The PDK used here is ASAP7 with modified .lib files: the timing, capacitance and power values were changed, while the .lef, .gds and wire RC files are unchanged. All results below are for the modified .lib, and differ from what the original PDK gives.

--- src/rtl/wallace_mult_if.sv ---
// -----------------------------------------------------------------------------
// wallace_mult_if
//   Handshake bundle between an operand producer, the pipelined Wallace-tree
//   multiplier and the product consumer.
//
//   Signals:
//     in_valid  producer -> mult   operand pair and mode present
//     in_ready  mult -> producer   operands accepted on this edge if in_valid
//     x, y      producer -> mult   WIDTH-bit multiplicand / multiplier
//     is_signed producer -> mult   1 = two's-complement operands
//     out_valid mult -> consumer   z holds a completed product
//     out_ready consumer -> mult   consumer takes z on this edge
//     z         mult -> consumer   2*WIDTH-bit product
//     z_signed  mult -> consumer   is_signed of the transaction on z
//
//   Modports:
//     master  the producer/consumer side (testbench or surrounding datapath)
//     slave   the multiplier
// -----------------------------------------------------------------------------
interface wallace_mult_if #(
  parameter int WIDTH = 4
);

  logic                 in_valid;
  logic                 in_ready;
  logic [WIDTH-1:0]     x;
  logic [WIDTH-1:0]     y;
  logic                 is_signed;
  logic                 out_valid;
  logic                 out_ready;
  logic [2*WIDTH-1:0]   z;
  logic                 z_signed;

  modport master (
    output in_valid,
    output x,
    output y,
    output is_signed,
    output out_ready,
    input  in_ready,
    input  out_valid,
    input  z,
    input  z_signed
  );

  modport slave (
    input  in_valid,
    input  x,
    input  y,
    input  is_signed,
    input  out_ready,
    output in_ready,
    output out_valid,
    output z,
    output z_signed
  );

endinterface

--- src/rtl/wallace_mult_pipe.sv ---
// -----------------------------------------------------------------------------
// wallace_mult_pipe
//   WIDTH x WIDTH multiplier, unsigned or two's-complement signed per
//   transaction, built as a 3-stage registered pipeline with valid/ready
//   handshakes on both sides. One product per clock at full throughput.
//
//   S1  partial-product matrix (Baugh-Wooley terms in signed mode)
//   S2  Wallace reduction to two rows (sum row, carry row)
//   S3  carry-propagate add into z; this register drives the outputs
//
//   Ports:
//     clk   rising-edge clock
//     rst   asynchronous, active-high reset; empties the pipeline
//     bus   wallace_mult_if.slave (in_valid/in_ready/x/y/is_signed,
//           out_valid/out_ready/z/z_signed)
//
//   Parameters:
//     WIDTH operand width, 4..16; the product is 2*WIDTH bits.
// -----------------------------------------------------------------------------
module wallace_mult_pipe #(
  parameter int WIDTH = 4
) (
  input  logic          clk,
  input  logic          rst,
  wallace_mult_if.slave bus
);

  localparam int PW  = 2 * WIDTH;       // product width
  localparam int NPP = WIDTH * WIDTH;   // partial-product bits
  // Column storage height. The tallest column never exceeds WIDTH, and a
  // reduction layer never makes a column taller, so PW is comfortably safe.
  localparam int COL_H = PW;
  // Layers needed: 4 for WIDTH=8, 6 for WIDTH=16. Extra passes are no-ops.
  localparam int MAX_LAYERS = 10;

  // ---------------------------------------------------------------------------
  // Wallace reduction of a partial-product matrix to two rows.
  // Bit pp[i*WIDTH+j] has weight 2^(i+j). In signed mode the two Baugh-Wooley
  // correction constants are added at columns WIDTH and PW-1. Column heights
  // depend only on WIDTH and sgn, so every loop collapses into a fixed adder
  // network; the int counters are bookkeeping, not hardware.
  // ---------------------------------------------------------------------------
  function automatic logic [2*PW-1:0] wallace_rows(
    input logic [NPP-1:0] pp,
    input logic           sgn
  );
    logic [COL_H-1:0] col  [PW];
    int               cnt  [PW];
    logic [COL_H-1:0] nxt  [PW];
    int               ncnt [PW];
    logic [PW-1:0]    row_s;
    logic [PW-1:0]    row_c;
    int               max_h;
    logic             a;
    logic             b;
    logic             ci;

    // NOTE: blocking assignments inside combinational code (functions,
    // always_comb) model wires evaluated in order; registers use <= instead.
    for (int c = 0; c < PW; c++) begin
      col[c] = '0;
      cnt[c] = 0;
    end

    for (int i = 0; i < WIDTH; i++) begin
      for (int j = 0; j < WIDTH; j++) begin
        col[i+j][cnt[i+j]] = pp[i*WIDTH+j];
        cnt[i+j]++;
      end
    end

    if (sgn) begin
      col[WIDTH][cnt[WIDTH]] = 1'b1;
      cnt[WIDTH]++;
      col[PW-1][cnt[PW-1]] = 1'b1;
      cnt[PW-1]++;
    end

    for (int l = 0; l < MAX_LAYERS; l++) begin
      max_h = 0;
      for (int c = 0; c < PW; c++) begin
        if (cnt[c] > max_h) max_h = cnt[c];
      end

      if (max_h > 2) begin
        for (int c = 0; c < PW; c++) begin
          nxt[c]  = '0;
          ncnt[c] = 0;
        end

        // Each column is cut into groups of three (full adder), a trailing
        // pair (half adder) or a single bit (passed through). Carries out of
        // the top column fall off: the product is truncated to PW bits.
        for (int c = 0; c < PW; c++) begin
          for (int g = 0; g < COL_H; g += 3) begin
            if (g + 2 < cnt[c]) begin
              a  = col[c][g];
              b  = col[c][g+1];
              ci = col[c][g+2];
              nxt[c][ncnt[c]] = a ^ b ^ ci;
              ncnt[c]++;
              if (c + 1 < PW) begin
                nxt[c+1][ncnt[c+1]] = (a & b) | (a & ci) | (b & ci);
                ncnt[c+1]++;
              end
            end else if (g + 1 < cnt[c]) begin
              a = col[c][g];
              b = col[c][g+1];
              nxt[c][ncnt[c]] = a ^ b;
              ncnt[c]++;
              if (c + 1 < PW) begin
                nxt[c+1][ncnt[c+1]] = a & b;
                ncnt[c+1]++;
              end
            end else if (g < cnt[c]) begin
              nxt[c][ncnt[c]] = col[c][g];
              ncnt[c]++;
            end
          end
        end

        col = nxt;
        cnt = ncnt;
      end
    end

    for (int c = 0; c < PW; c++) begin
      row_s[c] = (cnt[c] > 0) ? col[c][0] : 1'b0;
      row_c[c] = (cnt[c] > 1) ? col[c][1] : 1'b0;
    end

    return {row_c, row_s};
  endfunction

  // ---------------------------------------------------------------------------
  // Stall control. A stage loads when it is empty or its successor loads this
  // cycle; the chain starts at the consumer's out_ready, so in_ready is a
  // combinational function of out_ready through three stages.
  // ---------------------------------------------------------------------------
  logic v1;
  logic v2;
  logic v3;
  logic load1;
  logic load2;
  logic load3;

  assign load3        = ~v3 | bus.out_ready;
  assign load2        = ~v2 | load3;
  assign load1        = ~v1 | load2;
  assign bus.in_ready = load1;

  // ---------------------------------------------------------------------------
  // S1: partial-product matrix.
  // Signed mode inverts every term pairing one operand's MSB with a non-MSB
  // bit of the other; MSB*MSB stays positive.
  // ---------------------------------------------------------------------------
  logic [NPP-1:0] pp_next;
  logic [NPP-1:0] pp1;
  logic           s1;

  always_comb begin
    pp_next = '0;
    for (int i = 0; i < WIDTH; i++) begin
      for (int j = 0; j < WIDTH; j++) begin
        pp_next[i*WIDTH+j] = bus.x[i] & bus.y[j];
        if (bus.is_signed && ((i == WIDTH - 1) != (j == WIDTH - 1))) begin
          pp_next[i*WIDTH+j] = ~(bus.x[i] & bus.y[j]);
        end
      end
    end
  end

  // NOTE: all pipeline registers, data included, clear asynchronously so the
  // outputs read z=0 / z_signed=0 during reset; the non-blocking <= makes
  // every stage sample its predecessor's pre-edge value.
  always_ff @(posedge clk or posedge rst) begin
    if (rst) begin
      v1  <= 1'b0;
      pp1 <= '0;
      s1  <= 1'b0;
    end else if (load1) begin
      v1 <= bus.in_valid;
      if (bus.in_valid) begin
        pp1 <= pp_next;
        s1  <= bus.is_signed;
      end
    end
  end

  // ---------------------------------------------------------------------------
  // S2: Wallace tree, registered as two rows.
  // ---------------------------------------------------------------------------
  logic [2*PW-1:0] rows_next;
  logic [PW-1:0]   sum2;
  logic [PW-1:0]   carry2;
  logic            s2;

  assign rows_next = wallace_rows(pp1, s1);

  always_ff @(posedge clk or posedge rst) begin
    if (rst) begin
      v2     <= 1'b0;
      sum2   <= '0;
      carry2 <= '0;
      s2     <= 1'b0;
    end else if (load2) begin
      v2 <= v1;
      if (v1) begin
        sum2   <= rows_next[PW-1:0];
        carry2 <= rows_next[2*PW-1:PW];
        s2     <= s1;
      end
    end
  end

  // ---------------------------------------------------------------------------
  // S3: final carry-propagate add; the PW-bit sum drops the overflow carry.
  // The register only changes on a load, so z and z_signed hold while the
  // consumer stalls.
  // ---------------------------------------------------------------------------
  logic [PW-1:0] z3;
  logic          s3;

  always_ff @(posedge clk or posedge rst) begin
    if (rst) begin
      v3 <= 1'b0;
      z3 <= '0;
      s3 <= 1'b0;
    end else if (load3) begin
      v3 <= v2;
      if (v2) begin
        z3 <= sum2 + carry2;
        s3 <= s2;
      end
    end
  end

  assign bus.out_valid = v3;
  assign bus.z         = z3;
  assign bus.z_signed  = s3;

endmodule

--- src/flat_wrapper.sv ---
// flat-port wrapper written by rule: the top's interface ports become plain ports
module wallace_mult_pipe_flat 
#(
  parameter int WIDTH = 4
)
  (clk, rst, bus_in_valid, bus_x, bus_y, bus_is_signed, bus_out_ready, bus_in_ready, bus_out_valid, bus_z, bus_z_signed);
  wallace_mult_if #(.WIDTH(WIDTH)) bus_i ();
  input  logic clk;
  input  logic rst;
  input wire logic [$bits(bus_i.in_valid)-1:0] bus_in_valid;
  input wire logic [$bits(bus_i.x)-1:0] bus_x;
  input wire logic [$bits(bus_i.y)-1:0] bus_y;
  input wire logic [$bits(bus_i.is_signed)-1:0] bus_is_signed;
  input wire logic [$bits(bus_i.out_ready)-1:0] bus_out_ready;
  output wire logic [$bits(bus_i.in_ready)-1:0] bus_in_ready;
  output wire logic [$bits(bus_i.out_valid)-1:0] bus_out_valid;
  output wire logic [$bits(bus_i.z)-1:0] bus_z;
  output wire logic [$bits(bus_i.z_signed)-1:0] bus_z_signed;
  assign bus_i.in_valid = bus_in_valid;
  assign bus_i.x = bus_x;
  assign bus_i.y = bus_y;
  assign bus_i.is_signed = bus_is_signed;
  assign bus_i.out_ready = bus_out_ready;
  assign bus_in_ready = bus_i.in_ready;
  assign bus_out_valid = bus_i.out_valid;
  assign bus_z = bus_i.z;
  assign bus_z_signed = bus_i.z_signed;
  wallace_mult_pipe #(.WIDTH(WIDTH)) u_core (.clk(clk), .rst(rst), .bus(bus_i));
endmodule
--- config.mk ---
export PLATFORM = asap7
export DESIGN_NAME = wallace_mult_pipe_flat
export DESIGN_NICKNAME = d
export VERILOG_FILES = /design/src/rtl/wallace_mult_if.sv /design/src/rtl/wallace_mult_pipe.sv /design/src/flat_wrapper.sv
export SDC_FILE = /design/constraint.sdc
export NUM_CORES = 1
export LEC_CHECK = 0
export ABC_AREA = 0
export ABC_CLOCK_PERIOD_IN_PS = 480
export BC_NLDM_LIB_FILES = /design/modified/asap7sc7p5t_AO_RVT_FF_nldm_211120.lib /design/modified/asap7sc7p5t_INVBUF_RVT_FF_nldm_220122.lib /design/modified/asap7sc7p5t_OA_RVT_FF_nldm_211120.lib /design/modified/asap7sc7p5t_SIMPLE_RVT_FF_nldm_211120.lib /design/modified/asap7sc7p5t_SEQ_RVT_FF_nldm_220123.lib
export BUFFER_PORTS_ARGS = -buffer_cell BUFx3_ASAP7_75t_R
export CORE_MARGIN = 1.5
export CORE_UTILIZATION = 55
export CORNER = BC
export DETAILED_ROUTE_END_ITERATION = 16
export PLACE_DENSITY = 0.85
export RECOVER_POWER = 50
export SYNTH_ARGS = -nofsm -noshare
export SYNTH_HDL_FRONTEND = slang
export SYNTH_SLANG_ARGS = --single-unit
--- constraint.sdc ---
# times in ps, capacitances in fF
create_clock -name clk -period 480 [get_ports clk]
set_input_delay 48 -clock clk [delete_from_list [all_inputs] [get_ports clk]]
set_output_delay 48 -clock clk [all_outputs]
set_load 3 [all_outputs]
--- asap7_excerpts/config.mk ---
# From asap7/config.mk (excerpt)
# A value set with ?= is a default, which the design's own settings replace.
export DONT_USE_CELLS          = *x1p*_ASAP7* *xp*_ASAP7*
export DONT_USE_CELLS          += SDF* ICG*
export PLACE_DENSITY ?= 0.60
export MIN_ROUTING_LAYER       ?= M2
export MIN_CLK_ROUTING_LAYER   ?= M4
export MAX_ROUTING_LAYER       ?= M7
--- asap7_excerpts/tech.lef ---
# From asap7/lef/asap7_tech_1x_201209.lef (excerpt)
LAYER M1
  TYPE ROUTING ;
  DIRECTION VERTICAL ;
  PITCH 0.036 ;
  WIDTH 0.018 ;
END M1
LAYER M2
  TYPE ROUTING ;
  DIRECTION HORIZONTAL ;
  WIDTH 0.018 ;
  PITCH 0.045 0.036 ;
END M2
LAYER M3
  TYPE ROUTING ;
  DIRECTION VERTICAL ;
  PITCH 0.036 ;
  WIDTH 0.018 ;
END M3
LAYER M4
  TYPE ROUTING ;
  DIRECTION HORIZONTAL ;
  PITCH 0.048 ;
  WIDTH 0.024 ;
END M4
LAYER M5
  TYPE ROUTING ;
  DIRECTION VERTICAL ;
  PITCH 0.048 ;
  WIDTH 0.024 ;
END M5
LAYER M6
  TYPE ROUTING ;
  DIRECTION HORIZONTAL ;
  PITCH 0.064 ;
  WIDTH 0.032 ;
END M6
LAYER M7
  TYPE ROUTING ;
  DIRECTION VERTICAL ;
  PITCH 0.064 ;
  WIDTH 0.032 ;
  TYPE ROUTING ;
  DIRECTION VERTICAL ;
END M7
# From asap7/lef/asap7sc7p5t_28_R_1x_220121a.lef (excerpt)
SITE asap7sc7p5t
  CLASS CORE ;
  SIZE 0.054 BY 0.270 ;
END asap7sc7p5t
--- asap7_excerpts/setRC.tcl ---
# From asap7/setRC.tcl (excerpt)
# kohm/um and fF/um, for estimates until the routed wires are extracted.
set_layer_rc -layer M2 -resistance 4.62311E-02 -capacitance 1.84542E-01
set_layer_rc -layer M3 -resistance 3.63251E-02 -capacitance 1.53955E-01
set_layer_rc -layer M4 -resistance 2.03083E-02 -capacitance 1.89434E-01
set_layer_rc -layer M5 -resistance 1.93005E-02 -capacitance 1.71593E-01
set_layer_rc -layer M6 -resistance 1.18619E-02 -capacitance 1.76146E-01
set_layer_rc -layer M7 -resistance 1.25311E-02 -capacitance 1.47030E-01
set_wire_rc -signal -resistance 3.23151E-02 -capacitance 1.73323E-01
set_wire_rc -clock -resistance 5.13971E-02 -capacitance 1.44549E-01
--- asap7_excerpts/modified/cells.lib ---
/* Modified .lib (not the original ASAP7 values) */
/* An excerpt, not the whole library; the values are the modified ones that the flow read. It holds,
   for a selection of cell families, the type with the most instances after synthesis (run 1). It
   also covers part of the worst setup path after synthesis (run 1). Some of that path's arcs have
   their delay table, with only the index points near the path's slews and loads. Where several
   tables fit an arc's edges, the slowest sets its delay; tables that set no delay on this path are
   left out. Further tables are examples, with their first few index points only. Units and nominal
   conditions, the same in each file, are given once. Everything else is left out. */
/* /design/modified/asap7sc7p5t_AO_RVT_FF_nldm_211120.lib (modified) */
library (asap7sc7p5t_AO_RVT_FF_nldm_211120) {
  delay_model : table_lookup;
  capacitive_load_unit (1,ff);
  leakage_power_unit : "1pW";
  time_unit : "1ps";
  voltage_unit : "1V";
  input_threshold_pct_fall : 50;
  input_threshold_pct_rise : 50;
  nom_voltage : 0.77;
  output_threshold_pct_fall : 50;
  output_threshold_pct_rise : 50;
  slew_lower_threshold_pct_fall : 10;
  slew_lower_threshold_pct_rise : 10;
  slew_upper_threshold_pct_fall : 90;
  slew_upper_threshold_pct_rise : 90;
  lu_table_template (delay_template_7x7_x1) {
    variable_1 : input_net_transition;
    variable_2 : total_output_net_capacitance;
  }
  cell (AO21x1_ASAP7_75t_R) {
    area : 0.08748;
    leakage_power () {
      value : 119.742;
    }
    pin (Y) {
      direction : output;
      function : "(A1 * A2) + (B)";
      max_capacitance : 46.08;
      timing () {
        related_pin : "B";
        timing_sense : positive_unate;
        timing_type : combinational;
        when : "(!A1 * A2)";
        cell_rise (delay_template_7x7_x1) {
          index_1 ("5, 10");
          index_2 ("0.72, 1.44");
          values ( \
            "8.58469, 10.3565", \
            "9.82039, 11.5689" \
          );
        }
      }
    }
    pin (A1) {
      direction : input;
      capacitance : 0.644808;
      rise_capacitance : 0.644808;
      fall_capacitance : 0.636061;
    }
    pin (A2) {
      direction : input;
      capacitance : 0.65954;
      rise_capacitance : 0.65954;
      fall_capacitance : 0.659361;
    }
    pin (B) {
      direction : input;
      capacitance : 0.659842;
      rise_capacitance : 0.651891;
      fall_capacitance : 0.659842;
    }
  }
}
/* /design/modified/asap7sc7p5t_INVBUF_RVT_FF_nldm_220122.lib (modified) */
library (asap7sc7p5t_INVBUF_RVT_FF_nldm_211120) {
  lu_table_template (delay_template_7x7_x1) {
    variable_1 : input_net_transition;
    variable_2 : total_output_net_capacitance;
  }
  cell (BUFx2_ASAP7_75t_R) {
    area : 0.0729;
    leakage_power () {
      value : 73.9318;
    }
    pin (Y) {
      direction : output;
      function : "A";
      max_capacitance : 92.16;
      timing () {
        related_pin : "A";
        timing_sense : positive_unate;
        timing_type : combinational;
        cell_rise (delay_template_7x7_x1) {
          index_1 ("5, 10");
          index_2 ("1.44, 2.88, 5.76");
          values ( \
            "13.0897, 15.4487, 19.6318", \
            "14.6625, 17.0155, 21.2012" \
          );
        }
      }
    }
    pin (A) {
      direction : input;
      capacitance : 0.427011;
      rise_capacitance : 0.427011;
      fall_capacitance : 0.426762;
    }
  }
  cell (INVx1_ASAP7_75t_R) {
    area : 0.04374;
    leakage_power () {
      value : 39.1394;
    }
    pin (Y) {
      direction : output;
      function : "!A";
      max_capacitance : 46.08;
      timing () {
        related_pin : "A";
        timing_sense : negative_unate;
        timing_type : combinational;
        cell_rise (delay_template_7x7_x1) {
          index_1 ("5, 10");
          index_2 ("0.72, 1.44");
          values ( \
            "5.09658, 7.03448", \
            "6.54694, 8.68469" \
          );
        }
      }
    }
    pin (A) {
      direction : input;
      capacitance : 0.574321;
      rise_capacitance : 0.57429;
      fall_capacitance : 0.574321;
    }
  }
}
/* /design/modified/asap7sc7p5t_OA_RVT_FF_nldm_211120.lib (modified) */
library (asap7sc7p5t_OA_RVT_FF_nldm_211120) {
  lu_table_template (delay_template_7x7_x1) {
    variable_1 : input_net_transition;
    variable_2 : total_output_net_capacitance;
  }
  power_lut_template (power_template_7x7_x1) {
    variable_1 : input_transition_time;
    variable_2 : total_output_net_capacitance;
  }
  cell (OA21x2_ASAP7_75t_R) {
    area : 0.10206;
    leakage_power () {
      value : 101.818;
    }
    pin (Y) {
      direction : output;
      function : "(A1 * B) + (A2 * B)";
      max_capacitance : 92.16;
      timing () {
        related_pin : "A1";
        timing_sense : positive_unate;
        timing_type : combinational;
        cell_rise (delay_template_7x7_x1) {
          index_1 ("5, 10");
          index_2 ("1.44, 2.88, 5.76");
          values ( \
            "12.7819, 14.85, 18.3924", \
            "13.9762, 16.0448, 19.5845" \
          );
        }
      }
      internal_power () {
        related_pin : "B";
        when : "(!A1 * A2)";
        rise_power (power_template_7x7_x1) {
          index_1 ("5, 10, 20");
          index_2 ("1.44, 2.88, 5.76");
          values ( \
            "0.192357, 0.201259, 0.211179", \
            "0.18713, 0.195441, 0.205888", \
            "0.182917, 0.188864, 0.192528" \
          );
        }
      }
    }
    pin (A1) {
      direction : input;
      capacitance : 0.60599;
      rise_capacitance : 0.597918;
      fall_capacitance : 0.60599;
    }
    pin (A2) {
      direction : input;
      capacitance : 0.63552;
      rise_capacitance : 0.63552;
      fall_capacitance : 0.635453;
    }
    pin (B) {
      direction : input;
      capacitance : 0.623595;
      rise_capacitance : 0.623595;
      fall_capacitance : 0.616667;
    }
  }
}
/* /design/modified/asap7sc7p5t_SIMPLE_RVT_FF_nldm_211120.lib (modified) */
library (asap7sc7p5t_SIMPLE_RVT_FF_nldm_250407) {
  lu_table_template (delay_template_7x7) {
    variable_1 : input_net_transition;
    variable_2 : total_output_net_capacitance;
  }
  power_lut_template (power_template_7x7) {
    variable_1 : input_transition_time;
    variable_2 : total_output_net_capacitance;
  }
  cell (AND2x2_ASAP7_75t_R) {
    area : 0.08748;
    cell_leakage_power : 119.72;
    leakage_power () {
      value : 119.72;
    }
    pin (Y) {
      direction : output;
      function : "(A * B)";
      max_capacitance : 92.16;
      timing () {
        related_pin : "B";
        timing_sense : positive_unate;
        timing_type : combinational;
        cell_rise (delay_template_7x7) {
          index_1 ("5, 10");
          index_2 ("1.44, 2.88");
          values ( \
            "9.89577, 11.6035", \
            "10.885, 12.5854" \
          );
        }
      }
    }
    pin (A) {
      direction : input;
      capacitance : 0.401524;
      rise_capacitance : 0.401524;
      fall_capacitance : 0.393508;
    }
    pin (B) {
      direction : input;
      capacitance : 0.409678;
      rise_capacitance : 0.409059;
      fall_capacitance : 0.409678;
    }
  }
  cell (FAx1_ASAP7_75t_R) {
    area : 0.20412;
    cell_leakage_power : 161.427;
    leakage_power () {
      value : 161.427;
    }
    pin (CON) {
      direction : output;
      function : "(!A * !B) + (!A * !CI) + (!B * !CI)";
      max_capacitance : 46.08;
      timing () {
        related_pin : "CI";
        timing_sense : negative_unate;
        timing_type : combinational;
        when : "(A * !B)";
        cell_fall (delay_template_7x7) {
          index_1 ("40, 80");
          index_2 ("0.72, 1.44, 2.88");
          values ( \
            "20.2196, 24.5945, 31.9918", \
            "25.4149, 31.0959, 40.8448" \
          );
        }
      }
    }
    pin (SN) {
      direction : output;
      function : "(A * B * !CI) + (A * !B * CI) + (!A * B * CI) + (!A * !B * !CI)";
      max_capacitance : 46.08;
    }
    pin (A) {
      direction : input;
      capacitance : 1.59376;
      rise_capacitance : 1.59376;
      fall_capacitance : 1.59229;
    }
    pin (B) {
      direction : input;
      capacitance : 1.74874;
      rise_capacitance : 1.74619;
      fall_capacitance : 1.74874;
    }
    pin (CI) {
      direction : input;
      capacitance : 1.28801;
      rise_capacitance : 1.28625;
      fall_capacitance : 1.28801;
    }
  }
  cell (NAND2x1_ASAP7_75t_R) {
    area : 0.08748;
    cell_leakage_power : 53.3066;
    leakage_power () {
      value : 53.3066;
    }
    pin (Y) {
      direction : output;
      function : "(!A) + (!B)";
      max_capacitance : 46.08;
      timing () {
        related_pin : "A";
        timing_sense : negative_unate;
        timing_type : combinational;
        cell_rise (delay_template_7x7) {
          index_1 ("5, 10");
          index_2 ("0.72, 1.44");
          values ( \
            "6.35905, 8.0009", \
            "7.70306, 9.35472" \
          );
        }
      }
      internal_power () {
        related_pin : "B";
        rise_power (power_template_7x7) {
          index_1 ("5, 10");
          index_2 ("0.72, 1.44");
          values ( \
            "0.160575, 0.17556", \
            "0.146454, 0.159455" \
          );
        }
      }
    }
    pin (A) {
      direction : input;
      capacitance : 0.809235;
      rise_capacitance : 0.809235;
      fall_capacitance : 0.783983;
    }
    pin (B) {
      direction : input;
      capacitance : 0.810412;
      rise_capacitance : 0.809205;
      fall_capacitance : 0.810412;
    }
  }
  cell (NOR2x1_ASAP7_75t_R) {
    area : 0.08748;
    cell_leakage_power : 57.7999;
    leakage_power () {
      value : 57.7999;
    }
    pin (Y) {
      direction : output;
      function : "(!A * !B)";
      max_capacitance : 46.08;
      timing () {
        related_pin : "A";
        timing_sense : negative_unate;
        timing_type : combinational;
        cell_fall (delay_template_7x7) {
          index_1 ("20, 40");
          index_2 ("0.72, 1.44, 2.88");
          values ( \
            "7.43026, 9.00643, 11.6499", \
            "9.5645, 11.6387, 15.0742" \
          );
        }
      }
    }
    pin (A) {
      direction : input;
      capacitance : 0.81708;
      rise_capacitance : 0.789563;
      fall_capacitance : 0.81708;
    }
    pin (B) {
      direction : input;
      capacitance : 0.828143;
      rise_capacitance : 0.828143;
      fall_capacitance : 0.826673;
    }
  }
  cell (OR3x1_ASAP7_75t_R) {
    area : 0.08748;
    cell_leakage_power : 96.1048;
    leakage_power () {
      value : 96.1048;
    }
    pin (Y) {
      direction : output;
      function : "(A) + (B) + (C)";
      max_capacitance : 46.08;
      timing () {
        related_pin : "A";
        timing_sense : positive_unate;
        timing_type : combinational;
        cell_rise (delay_template_7x7) {
          index_1 ("5, 10, 20");
          index_2 ("0.72, 1.44");
          values ( \
            "11.5832, 13.9967", \
            "13.215, 15.6315", \
            "15.4438, 17.8951" \
          );
        }
      }
    }
    pin (A) {
      direction : input;
      capacitance : 0.490271;
      rise_capacitance : 0.490271;
      fall_capacitance : 0.48935;
    }
    pin (B) {
      direction : input;
      capacitance : 0.45989;
      rise_capacitance : 0.451095;
      fall_capacitance : 0.45989;
    }
    pin (C) {
      direction : input;
      capacitance : 0.484701;
      rise_capacitance : 0.474872;
      fall_capacitance : 0.484701;
    }
  }
  cell (TIEHIx1_ASAP7_75t_R) {
    area : 0.04374;
    cell_leakage_power : 1.26268;
    leakage_power () {
      value : 1.26268;
    }
    pin (H) {
      direction : output;
      function : "1";
    }
  }
  cell (XNOR2x2_ASAP7_75t_R) {
    area : 0.16038;
    cell_leakage_power : 179.063;
    leakage_power () {
      value : 179.063;
    }
    pin (Y) {
      direction : output;
      function : "(A * B) + (!A * !B)";
      max_capacitance : 92.16;
    }
    pin (A) {
      direction : input;
      capacitance : 0.887437;
      rise_capacitance : 0.882181;
      fall_capacitance : 0.887437;
    }
    pin (B) {
      direction : input;
      capacitance : 0.831759;
      rise_capacitance : 0.831759;
      fall_capacitance : 0.752938;
    }
  }
  cell (XOR2x2_ASAP7_75t_R) {
    area : 0.16038;
    pin (Y) {
      direction : output;
      function : "(A * !B) + (!A * B)";
      max_capacitance : 92.16;
      timing () {
        related_pin : "B";
        timing_sense : non_unate;
        timing_type : combinational;
        cell_rise (delay_template_7x7) {
          index_1 ("20, 40, 80");
          index_2 ("1.44, 2.88");
          values ( \
            "18.429, 20.1342", \
            "21.3077, 23.0053", \
            "25.5041, 27.204" \
          );
        }
      }
    }
    pin (A) {
      direction : input;
      capacitance : 0.816577;
      rise_capacitance : 0.75335;
      fall_capacitance : 0.816577;
    }
    pin (B) {
      direction : input;
      capacitance : 0.887027;
      rise_capacitance : 0.887027;
      fall_capacitance : 0.881664;
    }
  }
}
/* /design/modified/asap7sc7p5t_SEQ_RVT_FF_nldm_220123.lib (modified) */
library (asap7sc7p5t_SEQ_RVT_FF_nldm_220123) {
  lu_table_template (delay_template_7x7) {
    variable_1 : input_net_transition;
    variable_2 : total_output_net_capacitance;
  }
  power_lut_template (passive_power_template_7x1) {
    variable_1 : input_transition_time;
  }
  cell (DFFASRHQNx1_ASAP7_75t_R) {
    area : 0.37908;
    leakage_power () {
      value : 228.805;
    }
    pin (QN) {
      direction : output;
      function : "IQN";
      max_capacitance : 46.08;
      timing () {
        related_pin : "CLK";
        timing_sense : non_unate;
        timing_type : rising_edge;
        cell_rise (delay_template_7x7) {
          index_1 ("5, 10");
          index_2 ("1.44, 2.88");
          values ( \
            "45.7377, 52.3251", \
            "47.4611, 54.0517" \
          );
        }
      }
    }
    pin (CLK) {
      direction : input;
      capacitance : 0.412585;
      rise_capacitance : 0.412585;
      fall_capacitance : 0.412426;
      internal_power () {
        when : "(!D * !RESETN * !SETN * !QN)";
        rise_power (passive_power_template_7x1) {
          index_1 ("5, 10, 20");
          values ( \
            "0.36126, 0.356033, 0.35097" \
          );
        }
      }
    }
    pin (D) {
      direction : input;
      capacitance : 0.511212;
      rise_capacitance : 0.511212;
      fall_capacitance : 0.508819;
    }
    pin (RESETN) {
      direction : input;
      capacitance : 0.658385;
      rise_capacitance : 0.658385;
      fall_capacitance : 0.656248;
    }
    pin (SETN) {
      direction : input;
      capacitance : 0.954857;
      rise_capacitance : 0.95293;
      fall_capacitance : 0.954857;
    }
    ff (IQN,IQNN) {
      clear : "!SETN";
      clocked_on : "CLK";
      next_state : "!D";
      preset : "!RESETN";
    }
  }
}
Results with the modified .lib:
Use of the excerpt's cells after synthesis (run 1)
{"lib_cell": "DFFASRHQNx1", "count": 42, "total_area_um2": 15.921}
{"lib_cell": "INVx1", "count": 34, "total_area_um2": 1.487}
{"lib_cell": "NAND2x1", "count": 21, "total_area_um2": 1.837}
{"lib_cell": "OA21x2", "count": 19, "total_area_um2": 1.939}
{"lib_cell": "AO21x1", "count": 11, "total_area_um2": 0.962}
{"lib_cell": "XNOR2x2", "count": 10, "total_area_um2": 1.604}
{"lib_cell": "AND2x2", "count": 8, "total_area_um2": 0.700}
{"lib_cell": "FAx1", "count": 6, "total_area_um2": 1.225}
{"lib_cell": "XOR2x2", "count": 5, "total_area_um2": 0.802}
{"lib_cell": "BUFx2", "count": 5, "total_area_um2": 0.364}
{"lib_cell": "OR3x1", "count": 4, "total_area_um2": 0.350}
{"lib_cell": "NOR2x1", "count": 2, "total_area_um2": 0.175}
{"lib_cell": "TIEHIx1", "count": 1, "total_area_um2": 0.044}
{"lib_cell": "types not in the excerpt (13)", "count": 42, "total_area_um2": 4.680}
{"lib_cell": "all cells", "count": 210, "total_area_um2": 32.091}

Slew, load and delay along the worst setup path after synthesis (run 1)
OpenSTA, ideal clock, no wires.
{"block": "synth_launch", "path_kind": "reg-to-reg", "launch_clk_at_ps": 0.0}
{"lib_cell": "DFFASRHQNx1", "pins": "CLK -> QN", "edges": "rise -> rise", "input_transition_ps": 0.0, "fanout": 3, "output_load_fF": 2.46, "arc_delay_ps": 48.7, "t_out_ps": 48.7}
{"lib_cell": "NOR2x1", "pins": "A -> Y", "edges": "rise -> fall", "input_transition_ps": 28.1, "fanout": 2, "output_load_fF": 2.35, "arc_delay_ps": 11.9, "t_out_ps": 60.6}
{"lib_cell": "FAx1", "pins": "CI -> CON", "edges": "fall -> rise", "input_transition_ps": 13.9, "fanout": 2, "output_load_fF": 2.12, "arc_delay_ps": 24.8, "t_out_ps": 85.4}
{"lib_cell": "FAx1", "pins": "CI -> CON", "edges": "rise -> fall", "input_transition_ps": 41.8, "fanout": 1, "output_load_fF": 0.88, "arc_delay_ps": 21.5, "t_out_ps": 106.9}
{"lib_cell": "XOR2x2", "pins": "B -> Y", "edges": "fall -> rise", "input_transition_ps": 28.4, "fanout": 1, "output_load_fF": 0.83, "arc_delay_ps": 18.9, "t_out_ps": 125.8}
{"lib_cell": "XNOR2x2", "pins": "B -> Y", "edges": "rise -> rise", "input_transition_ps": 5.0, "fanout": 1, "output_load_fF": 0.41, "arc_delay_ps": 12.1, "t_out_ps": 137.9}
{"lib_cell": "AND2x2", "pins": "B -> Y", "edges": "rise -> rise", "input_transition_ps": 3.9, "fanout": 1, "output_load_fF": 0.65, "arc_delay_ps": 8.7, "t_out_ps": 146.7}
{"lib_cell": "AO21x1", "pins": "B -> Y", "edges": "rise -> rise", "input_transition_ps": 4.2, "fanout": 1, "output_load_fF": 0.51, "arc_delay_ps": 7.9, "t_out_ps": 154.5}
{"block": "synth_capture", "arrival_ps": 154.5, "required_time_ps": 463.5, "slack_ps": 309.0}

Results with the modified .lib:
==> results of run 1 <==
layout by cell type (no fill, tap or decap), drive strengths merged, types with 2 or more instances in the layout:
cell       netlist  final
DFFASRHQN       42     42
TIEHI            1     42
INV             34     36
BUF              8     29
NAND2           22     22
AO21            21     21
OA21            19     19
XNOR2           10     10
AND4            10     10
AND2             8      8
FA               6      6
AOI21            5      5
XOR2             5      5
OR3              4      4
OAI21            4      4
AND3             3      3
NOR2             2      2
MAJ              2      2
OR4              2      2
worst max path at each step:
stage | startpoint | end | slack (ps) | depth (start not counted)
after detailed placement | bus_out_ready | bus_in_ready | 292 | 3
final | u_core.v2 | bus_in_ready | 246 | 2
after CTS | u_core.v2 | bus_in_ready | 246 | 2
after floorplan | u_core.carry2[3] | u_core.bus.z[6] | 309 | 7
after global placement | bus_out_ready | bus_in_ready | 292 | 3
after global routing | u_core.v2 | bus_in_ready | 238 | 2
report_power, final:
part	switching [W]	internal, W	total [W]
sequential	0.0000213	0.000175	0.000196
clock	0.0000366	0.0000194	0.0000561
combinational	0.0000796	0.0000901	0.000170
cells by family (layout without fill, tap and decap cells):
group | Yosys count | in the layout
adder cells (fa/ha/maj) | 8 | 8
flip-flops | 42 | 42
XOR/XNOR | 15 | 15
buffers and inverters | 42 | 65
other | 1 | 42
AO/OA/AOI/OAI | 50 | 50
AND/OR/NAND/NOR | 52 | 52
per-stage QoR:
stage	area, um2	hold slack, ps
after floorplan	33.9	39.8
after global placement	36.7	41.4
after detailed placement	36.7	41.5
after CTS	37.3	21.5
after global routing	37.3	21.5
final	37.3	22.4
worst min-delay path: stages:
cell	delay, ps
BUFx3	16
INVx1	8
NAND2x1	5
routing by layer:
| metal | up-vias | wire, um |
|---|---|---|
| M4 | 5 | 46 |
| M2 | 1085 | 176 |
| M5 | 0 | 6 |
| M6 | 0 | 0 |
| M7 | - | 0 |
| M3 | 89 | 232 |
| M1 | 742 | - |
flip-flops by register name, summed over array words and instances, names as in the netlist:
name                  flops
u_core.v1                 1
u_core.s1                 1
u_core.sum2               8
u_core.pp1               16
u_core.bus.z              8
u_core.bus.z_signed       1
u_core.v2                 1
u_core.bus.out_valid      1
u_core.carry2             5
layout make-up:
class / instances / share of cell area, %
tap: 54 / 4.23
timing repair buffer: 23 / 5.36
clock inverter: 2 / 0.431
tie: 42 / 4.93
sequential: 42 / 42.7
multi-input combinational: 125 / 37.1
inverter: 34 / 3.99
clock buffer: 6 / 1.17
==> results_dict.tcl, run 1 <==
set metrics [dict create \
    synth.yosys.seq_area_share_pct 49.6 \
    r2r_setup_slack_ps 287 \
    worstHoldStart "bus_in_valid" \
    drc_errors 0 \
    fin_skew_ps 3.40 \
    ant_nets 0 \
    end_kind "output pin" \
    rsz0062_at_grt "no" \
    cts.reportedPaths.clkPinSlew_ps 26 \
    fillers 307 \
    cpLargestDelayFamily "flip-flops" \
    path_max_fanout 15 \
    grt_remaining_overflow 0 \
    initialDrtViolationCount 47 \
    worstSkewPairLatency_ps 37 \
    synth.most_common_cell "DFFASRHQNx1" \
    vias 1921 \
    dr.pass1.iters 2 \
    synthCells 210 \
    use_m4_pct 2.40 \
    cp_slowest_cell "DFFASRHQNx1" \
    use_m3_pct 11.1 \
    dp.cells 320 \
    synth_seq_cells 42 \
    setup_violations 0 \
    critPathArrivalTime_ps 186 \
    status "finished clean" \
    first_global_vias 1790 \
    async_reset_ff_share_pct 100 \
    cp_cell_sequence "OR4x2 > BUFx3" \
    rows 27 \
    grt_pass1_wl_um 792 \
    regArea_um2 15.9 \
    r2r-start "u_core.v2" \
    yosys.area.top_type_share_pct 49.6 \
    synth_compound_area_share_pct 15.9 \
    vias_per_cell 5.86 \
    grt_use_total_pct 5.44 \
    pin_count 24 \
    cts_setup_buffers 0 \
    slew_viol_final 0 \
    numClockSinks 42 \
    synth_xor_area_share_pct 7.50 \
    criticalPathCategory "flop to output pin" \
    clockBufferDepth 2 \
    m2_usage_pct 11.3 \
    yosys.area_share.simple_pct 15.1 \
    routedWlPerCell_um 1.41 \
    setup_slack_ps 246 \
    start_util_pct 57.8 \
    worst_pin_slew_ps 205 \
    grt_max_degree 43 \
    critPathLaunchType "flop" \
    area.growth.synth_to_final_pct 16.1 \
    n_antenna_cell 0 \
    port_buffers 23 \
    min_period_ps 234 \
    hold_buffers 0 \
    hpwlAfterDp_um 360 \
    hold_class "input pin to flop" \
    post-route-util_pct 67.1 \
    hold_path_depth 3 \
    slowest_delay_ps 62 \
    root_buffer "BUFx2" \
    synth_area_leaders "DFFASRHQNx1, OA21x2, NAND2x1" \
    place_ws_ps 292 \
    final_cells 328 \
    synthAdderAreaFrac_pct 4.63 \
    synth_comb_area_leader "compound AO/OA/AOI/OAI gates" \
    slew_headroom_pct 35.8 \
    required_ps 432 \
    nNetsFinal 292 \
    yosys_warnings 1 \
    die_w_um 10.6 \
    p_total_w 0.000422 \
    hold_violations 0 \
    synth_common_cells "DFFASRHQNx1, INVx1, NAND2x1" \
    fp.dieH_um 10.6 \
    grt_busiest_layer "M2" \
    fin_crit_sh_pct 48.8 \
    synth-main-ff-cell "DFFASRHQNx1" \
    core_area_um2 55.5 \
    die_area_um2 113 \
    synth.distinct_cells 26 \
    r2r_end "u_core.pp1[11]" \
    worst_r2r_path_depth 3 \
    cts_htree_levels 2 \
    yosysTopAreaCell "DFFASRHQNx1" \
    routed_wl_um 461 \
    static-leakage-power_nw 20.5 \
    holdPathEnd "u_core.v1" \
    avgSynthCellArea_um2 0.153 \
    cts_tree "built" \
    cts_buffers 5 \
    place.gp.congestion 0.519 \
    maxCapViolCount 0 \
    clock.fmax_mhz 4270 \
    synth_area_um2 32.1 \
    path_buf_inv 1 \
    cts_resized 0 \
    multiInputGateArea_um2 13.8 \
    drive_gt1_share_pct 33.9 \
    p_per_area_mw_per_mm2 11300 \
    fin_tns_setup_ps 0 \
    vdd_drop_max_v 0.00215 \
]
Power figures use the tool's default switching activity.
==> run 2, diff against run 1 <==
ABC_CLOCK_PERIOD_IN_PS = 220   (was 480)
clock period = 220 ps   (was 480 ps; I/O delays follow)
Results with the modified .lib:
==> run 2 against run 1 <==
- wire length rose by 4.8%
- clock skew fell by 0.24 ps
- setup slack got worse by 230 ps
- critical path depth rose by 1
- critical endpoint unchanged
- largest cell class unchanged
==> results_dict.tcl, run 2 (synthesis results as in run 1) <==
set metrics [dict create \
    cts_htree_levels 2 \
    rsz0062_at_grt "no" \
    fillers 315 \
    initialDrtViolationCount 18 \
    cts_tree "built" \
    fin_crit_sh_pct 92.9 \
    worst_pin_slew_ps 117 \
    pin_count 24 \
    criticalPathCategory "flop to output pin" \
    rows 27 \
    cts_buffers 5 \
    r2r-start "u_core.carry2[3]" \
    first_global_vias 1796 \
    grt_remaining_overflow 0 \
    static-leakage-power_nw 21.1 \
    worst_r2r_path_depth 7 \
    fp.dieH_um 10.6 \
    end_kind "output pin" \
    critPathLaunchType "flop" \
    grt_pass1_wl_um 848 \
    min_period_ps 204 \
    port_buffers 23 \
    numClockSinks 42 \
    grt_use_total_pct 5.77 \
    fin_skew_ps 3.16 \
    vdd_drop_max_v 0.00456 \
    die_area_um2 113 \
    final_cell_mix "DFFASRHQNx1, TIEHIx1, INVx1" \
    place.gp.congestion 0.525 \
    hold_class "input pin to flop" \
    required_ps 198 \
    drc_errors 0 \
    fin_tns_setup_ps 0 \
    start_util_pct 57.8 \
    drive_gt1_share_pct 37.6 \
    vias 1940 \
    startpoint "u_core.bus.out_valid" \
    status "finished clean" \
    grt_max_degree 43 \
    cts_resized 0 \
    root_buffer "BUFx2" \
    routed_wl_um 483 \
    hpwlAfterDp_um 364 \
    path_max_fanout 14 \
    dpl_cell_area_um2 36.9 \
    maxCapViolCount 0 \
    area.growth.synth_to_final_pct 19.8 \
    vias_per_cell 5.64 \
    hold_violations 0 \
    finalInstanceArea_um2 38.4 \
    largest-register "u_core.pp1" \
    core_area_um2 55.5 \
    worstSkewPairLatency_ps 37 \
    worstSetupEndpoint "bus_in_ready" \
    slew_headroom_pct 63.4 \
    ant_nets 0 \
    p_per_area_mw_per_mm2 24100 \
    dr.pass1.iters 2 \
    die_w_um 10.6 \
    cts.reportedPaths.clkPinSlew_ps 24 \
    r2r_end "u_core.bus.z[6]" \
    setup_violations 0 \
    clockBufferDepth 2 \
    routedWlPerCell_um 1.40 \
    critPathArrivalTime_ps 182 \
    largest_reg_flops 16 \
    slew_viol_final 0 \
    r2r_setup_slack_ps 38 \
    nNetsFinal 309 \
    n_antenna_cell 0 \
    clock.fmax_mhz 4890 \
]
==> run 2: worst min path at each step <==
stage,start,endpoint,cells past startpoint
after global placement,bus_out_ready,u_core.v2,3
after CTS,bus_x[3],u_core.pp1[15],3
after global routing,bus_out_ready,u_core.v2,4
after detailed placement,bus_out_ready,u_core.v2,3
final,bus_out_ready,u_core.v2,4
after floorplan,bus_out_ready,u_core.v2,2
==> run 2: cell type report <==
type,count,area [um2],area share (%)
Clock inverter,1,0.0729,0.190
Tap cell,54,1.57,4.10
Inverter,34,1.49,3.87
Sequential cell,42,15.9,41.4
Timing Repair Buffer,40,3.24,8.42
Multi-Input combinational cell,125,13.8,36.0
Tie cell,42,1.84,4.78
Clock buffer,6,0.481,1.25
==> run 2: critical path: stages, from the launching register on <==
cell and delay, ps:
DFFASRHQNx1 58, OR4x2 43, BUFx3 23, BUFx3 19
==> run 2: through the flow <==
| stage | std cells | util (%) | power [W] | setup slack, ps | hold slack, ps |
|---|---|---|---|---|---|
| 5_1_grt | 344 | 69.3 | 0.000963 | 6.53 | 7.70 |
| 3_5_place_dp | 323 | 66.5 | 0.000813 | 40.2 | 39.4 |
| 2_1_floorplan | 251 | - | 0.000739 | 49.0 | 26.5 |
| 3_3_place_gp | 323 | 66.5 | 0.000806 | 46.4 | 39.2 |
| 4_1_cts | 342 | 69.1 | 0.000934 | 6.94 | 0.0678 |
| 6_report | 344 | 69.3 | 0.000926 | 15.6 | 8.54 |
==> run 2: per-layer routing <==
layer  track usage (%)  routed length (um)  vias to the layer above
M7                   0                   0                        -
M2                13.0                 190                     1079
M5                1.41                   7                        0
M3                11.2                 240                       78
M1                   -                   -                      775
M6                   0                   0                        0
M4                2.65                  43                        8
==> run 2: report_power, final <==
part           switching (W)  total [W]  internal, W
Clock              0.0000779   0.000124    0.0000461
Sequential         0.0000446   0.000426     0.000381
Combinational       0.000177   0.000376     0.000199
Total               0.000299   0.000926     0.000627
==> run 2: timing repair <==
action	in CTS	in global routing
setup buffers	0	1
endpoints found under the hold margin	13	1
setup endpoints to repair	0	1
hold buffers	12	1
==> run 3, diff against run 2 <==
CORE_UTILIZATION = 35   (was 55)
PLACE_DENSITY = 0.62   (was 0.85)
Results with the modified .lib:
==> run 3 against run 2 <==
- sequential power hardly changed
- wire length grew 5.0%
- global-route usage shrank 1.8 points
- design area grew 1.6%
- setup slack lost 3.5 ps
- register-to-register slack hardly changed
- largest cell class unchanged
- non-clock buffer count rose by 1
- total power rose by 0.39%
==> results_dict.tcl, run 3 (synthesis results as in run 1) <==
set metrics [dict create \
    path_buf_inv 2 \
    fin_tns_setup_ps 0 \
    hpwlAfterDp_um 370 \
    worstSkewPairLatency_ps 38 \
    cts_tree "built" \
    place.gp.congestion 0.525 \
    start_util_pct 35.5 \
    hold_path_depth 4 \
    cp_common_cell "BUFx3" \
    worst_r2r_path_depth 6 \
    p_total_w 0.000930 \
    area.growth.synth_to_final_pct 21.7 \
    nNetsFinal 310 \
    die_area_um2 158 \
    critPathArrivalTime_ps 186 \
    r2r_end "u_core.carry2[5]" \
    fin_crit_sh_pct 94.5 \
    cts_htree_levels 2 \
    holdWs_ps 8.16 \
    vdd_drop_max_v 0.00692 \
    routedWlPerCell_um 1.40 \
    initialDrtViolationCount 83 \
    p_per_area_mw_per_mm2 23800 \
    setup_slack_ps 12.1 \
    r2r_setup_slack_ps 38 \
    maxCapViolCount 0 \
    pin_count 24 \
    vias 2019 \
    setup_violations 0 \
    vias_per_cell 5.58 \
    hold_class "input pin to flop" \
    cp_cell_sequence "OR4x2 > BUFx3 > BUFx3" \
    place_ws_ps 42.5 \
    r2r-start "u_core.v2" \
    startpoint "u_core.v2" \
    status "finished clean" \
    cts.reportedPaths.clkPinSlew_ps 26 \
    cts_buffers 5 \
    worstHoldStart "bus_out_ready" \
    core_area_um2 90.3 \
    slew_headroom_pct 62.6 \
    n_antenna_cell 0 \
    slowest_delay_ps 59 \
    required_ps 198 \
    largest_reg_flops 16 \
    end_kind "output pin" \
    first_global_vias 1849 \
    static-leakage-power_nw 21.2 \
    cp_slowest_cell "DFFASRHQNx1" \
    ant_nets 0 \
    dpl_cell_area_um2 37.4 \
    path_depth 3 \
    worst_pin_slew_ps 120 \
    drc_errors 0 \
    die_w_um 12.6 \
    largest-register "u_core.pp1" \
    clockBufferDepth 2 \
    criticalPathCategory "flop to output pin" \
    rsz0062_at_grt "no" \
    holdPathEnd "u_core.v2" \
    drive_gt1_share_pct 38.0 \
    min_period_ps 208 \
    numClockSinks 42 \
    hold_violations 0 \
    critPathLaunchType "flop" \
    grt_pass1_wl_um 861 \
    path_max_fanout 14 \
    root_buffer "BUFx2" \
    grt_max_degree 43 \
    finalInstanceArea_um2 39.1 \
    final_cell_mix "DFFASRHQNx1, TIEHIx1, INVx1" \
    fin_skew_ps 3.36 \
    fp.dieH_um 12.6 \
    cpLargestDelayFamily "flip-flops" \
    dr.pass1.iters 4 \
    routed_wl_um 507 \
    fillers 462 \
    slew_viol_final 0 \
    port_buffers 23 \
    rows 35 \
    grt_use_total_pct 4.01 \
    clock.fmax_mhz 4810 \
    grt_remaining_overflow 0 \
    cts_resized 0 \
]
run 3: worst max-delay path by stage:
| stage | to | slack (ps) |
|---|---|---|
| 2_1_floorplan | u_core.bus.z[6] | 49 |
| 3_3_place_gp | u_core.bus.z[6] | 45 |
| 3_5_place_dp | u_core.bus.z[6] | 42 |
| 4_1_cts | bus_in_ready | 5 |
| 5_1_grt | bus_in_ready | 5 |
| 6_report | bus_in_ready | 12 |
run 3: report_power, final:
group | switching (W) | internal [W]
logic | 0.000174 | 0.000200
registers | 0.0000443 | 0.000381
clock network | 0.0000825 | 0.0000474
run 3: per-stage QoR:
step	instances	util, %
after floorplan	251	-
after global placement	339	41.4
after detailed placement	339	41.4
after CTS	360	43.1
after global routing	362	43.2
final	362	43.2
run 3: worst register-to-register path: cells and delay by family, from the launching register on:
kind,cells,stage delay [ps]
buf+inv,3,59
flops,1,58
compound gates,2,44
simple gates,1,8
run 3: cell type report:
type / count / area (um2) / area share, %
tap: 70 / 2.04 / 5.23
sequential: 42 / 15.9 / 40.8
tie: 42 / 1.84 / 4.70
clock inverter: 2 / 0.146 / 0.373
timing repair buffer: 41 / 3.31 / 8.47
multi-input combinational: 125 / 13.8 / 35.4
inverter: 34 / 1.49 / 3.81
clock buffer: 6 / 0.481 / 1.23
run 3: timing repair:
action / CTS / global route
setup buffers: 0 / 2
hold buffers: 13 / 0
endpoints found under the setup margin: 0 / 1
hold endpoints to repair: 13 / 0
run 3: metal layers:
metal,vias to the layer above,GRT usage (%),wire length [um]
M7,-,0,0
M6,0,0,0
M5,0,0.808,7
M4,8,1.94,50
M3,85,7.49,233
M2,1148,9.41,216
M1,778,-,-
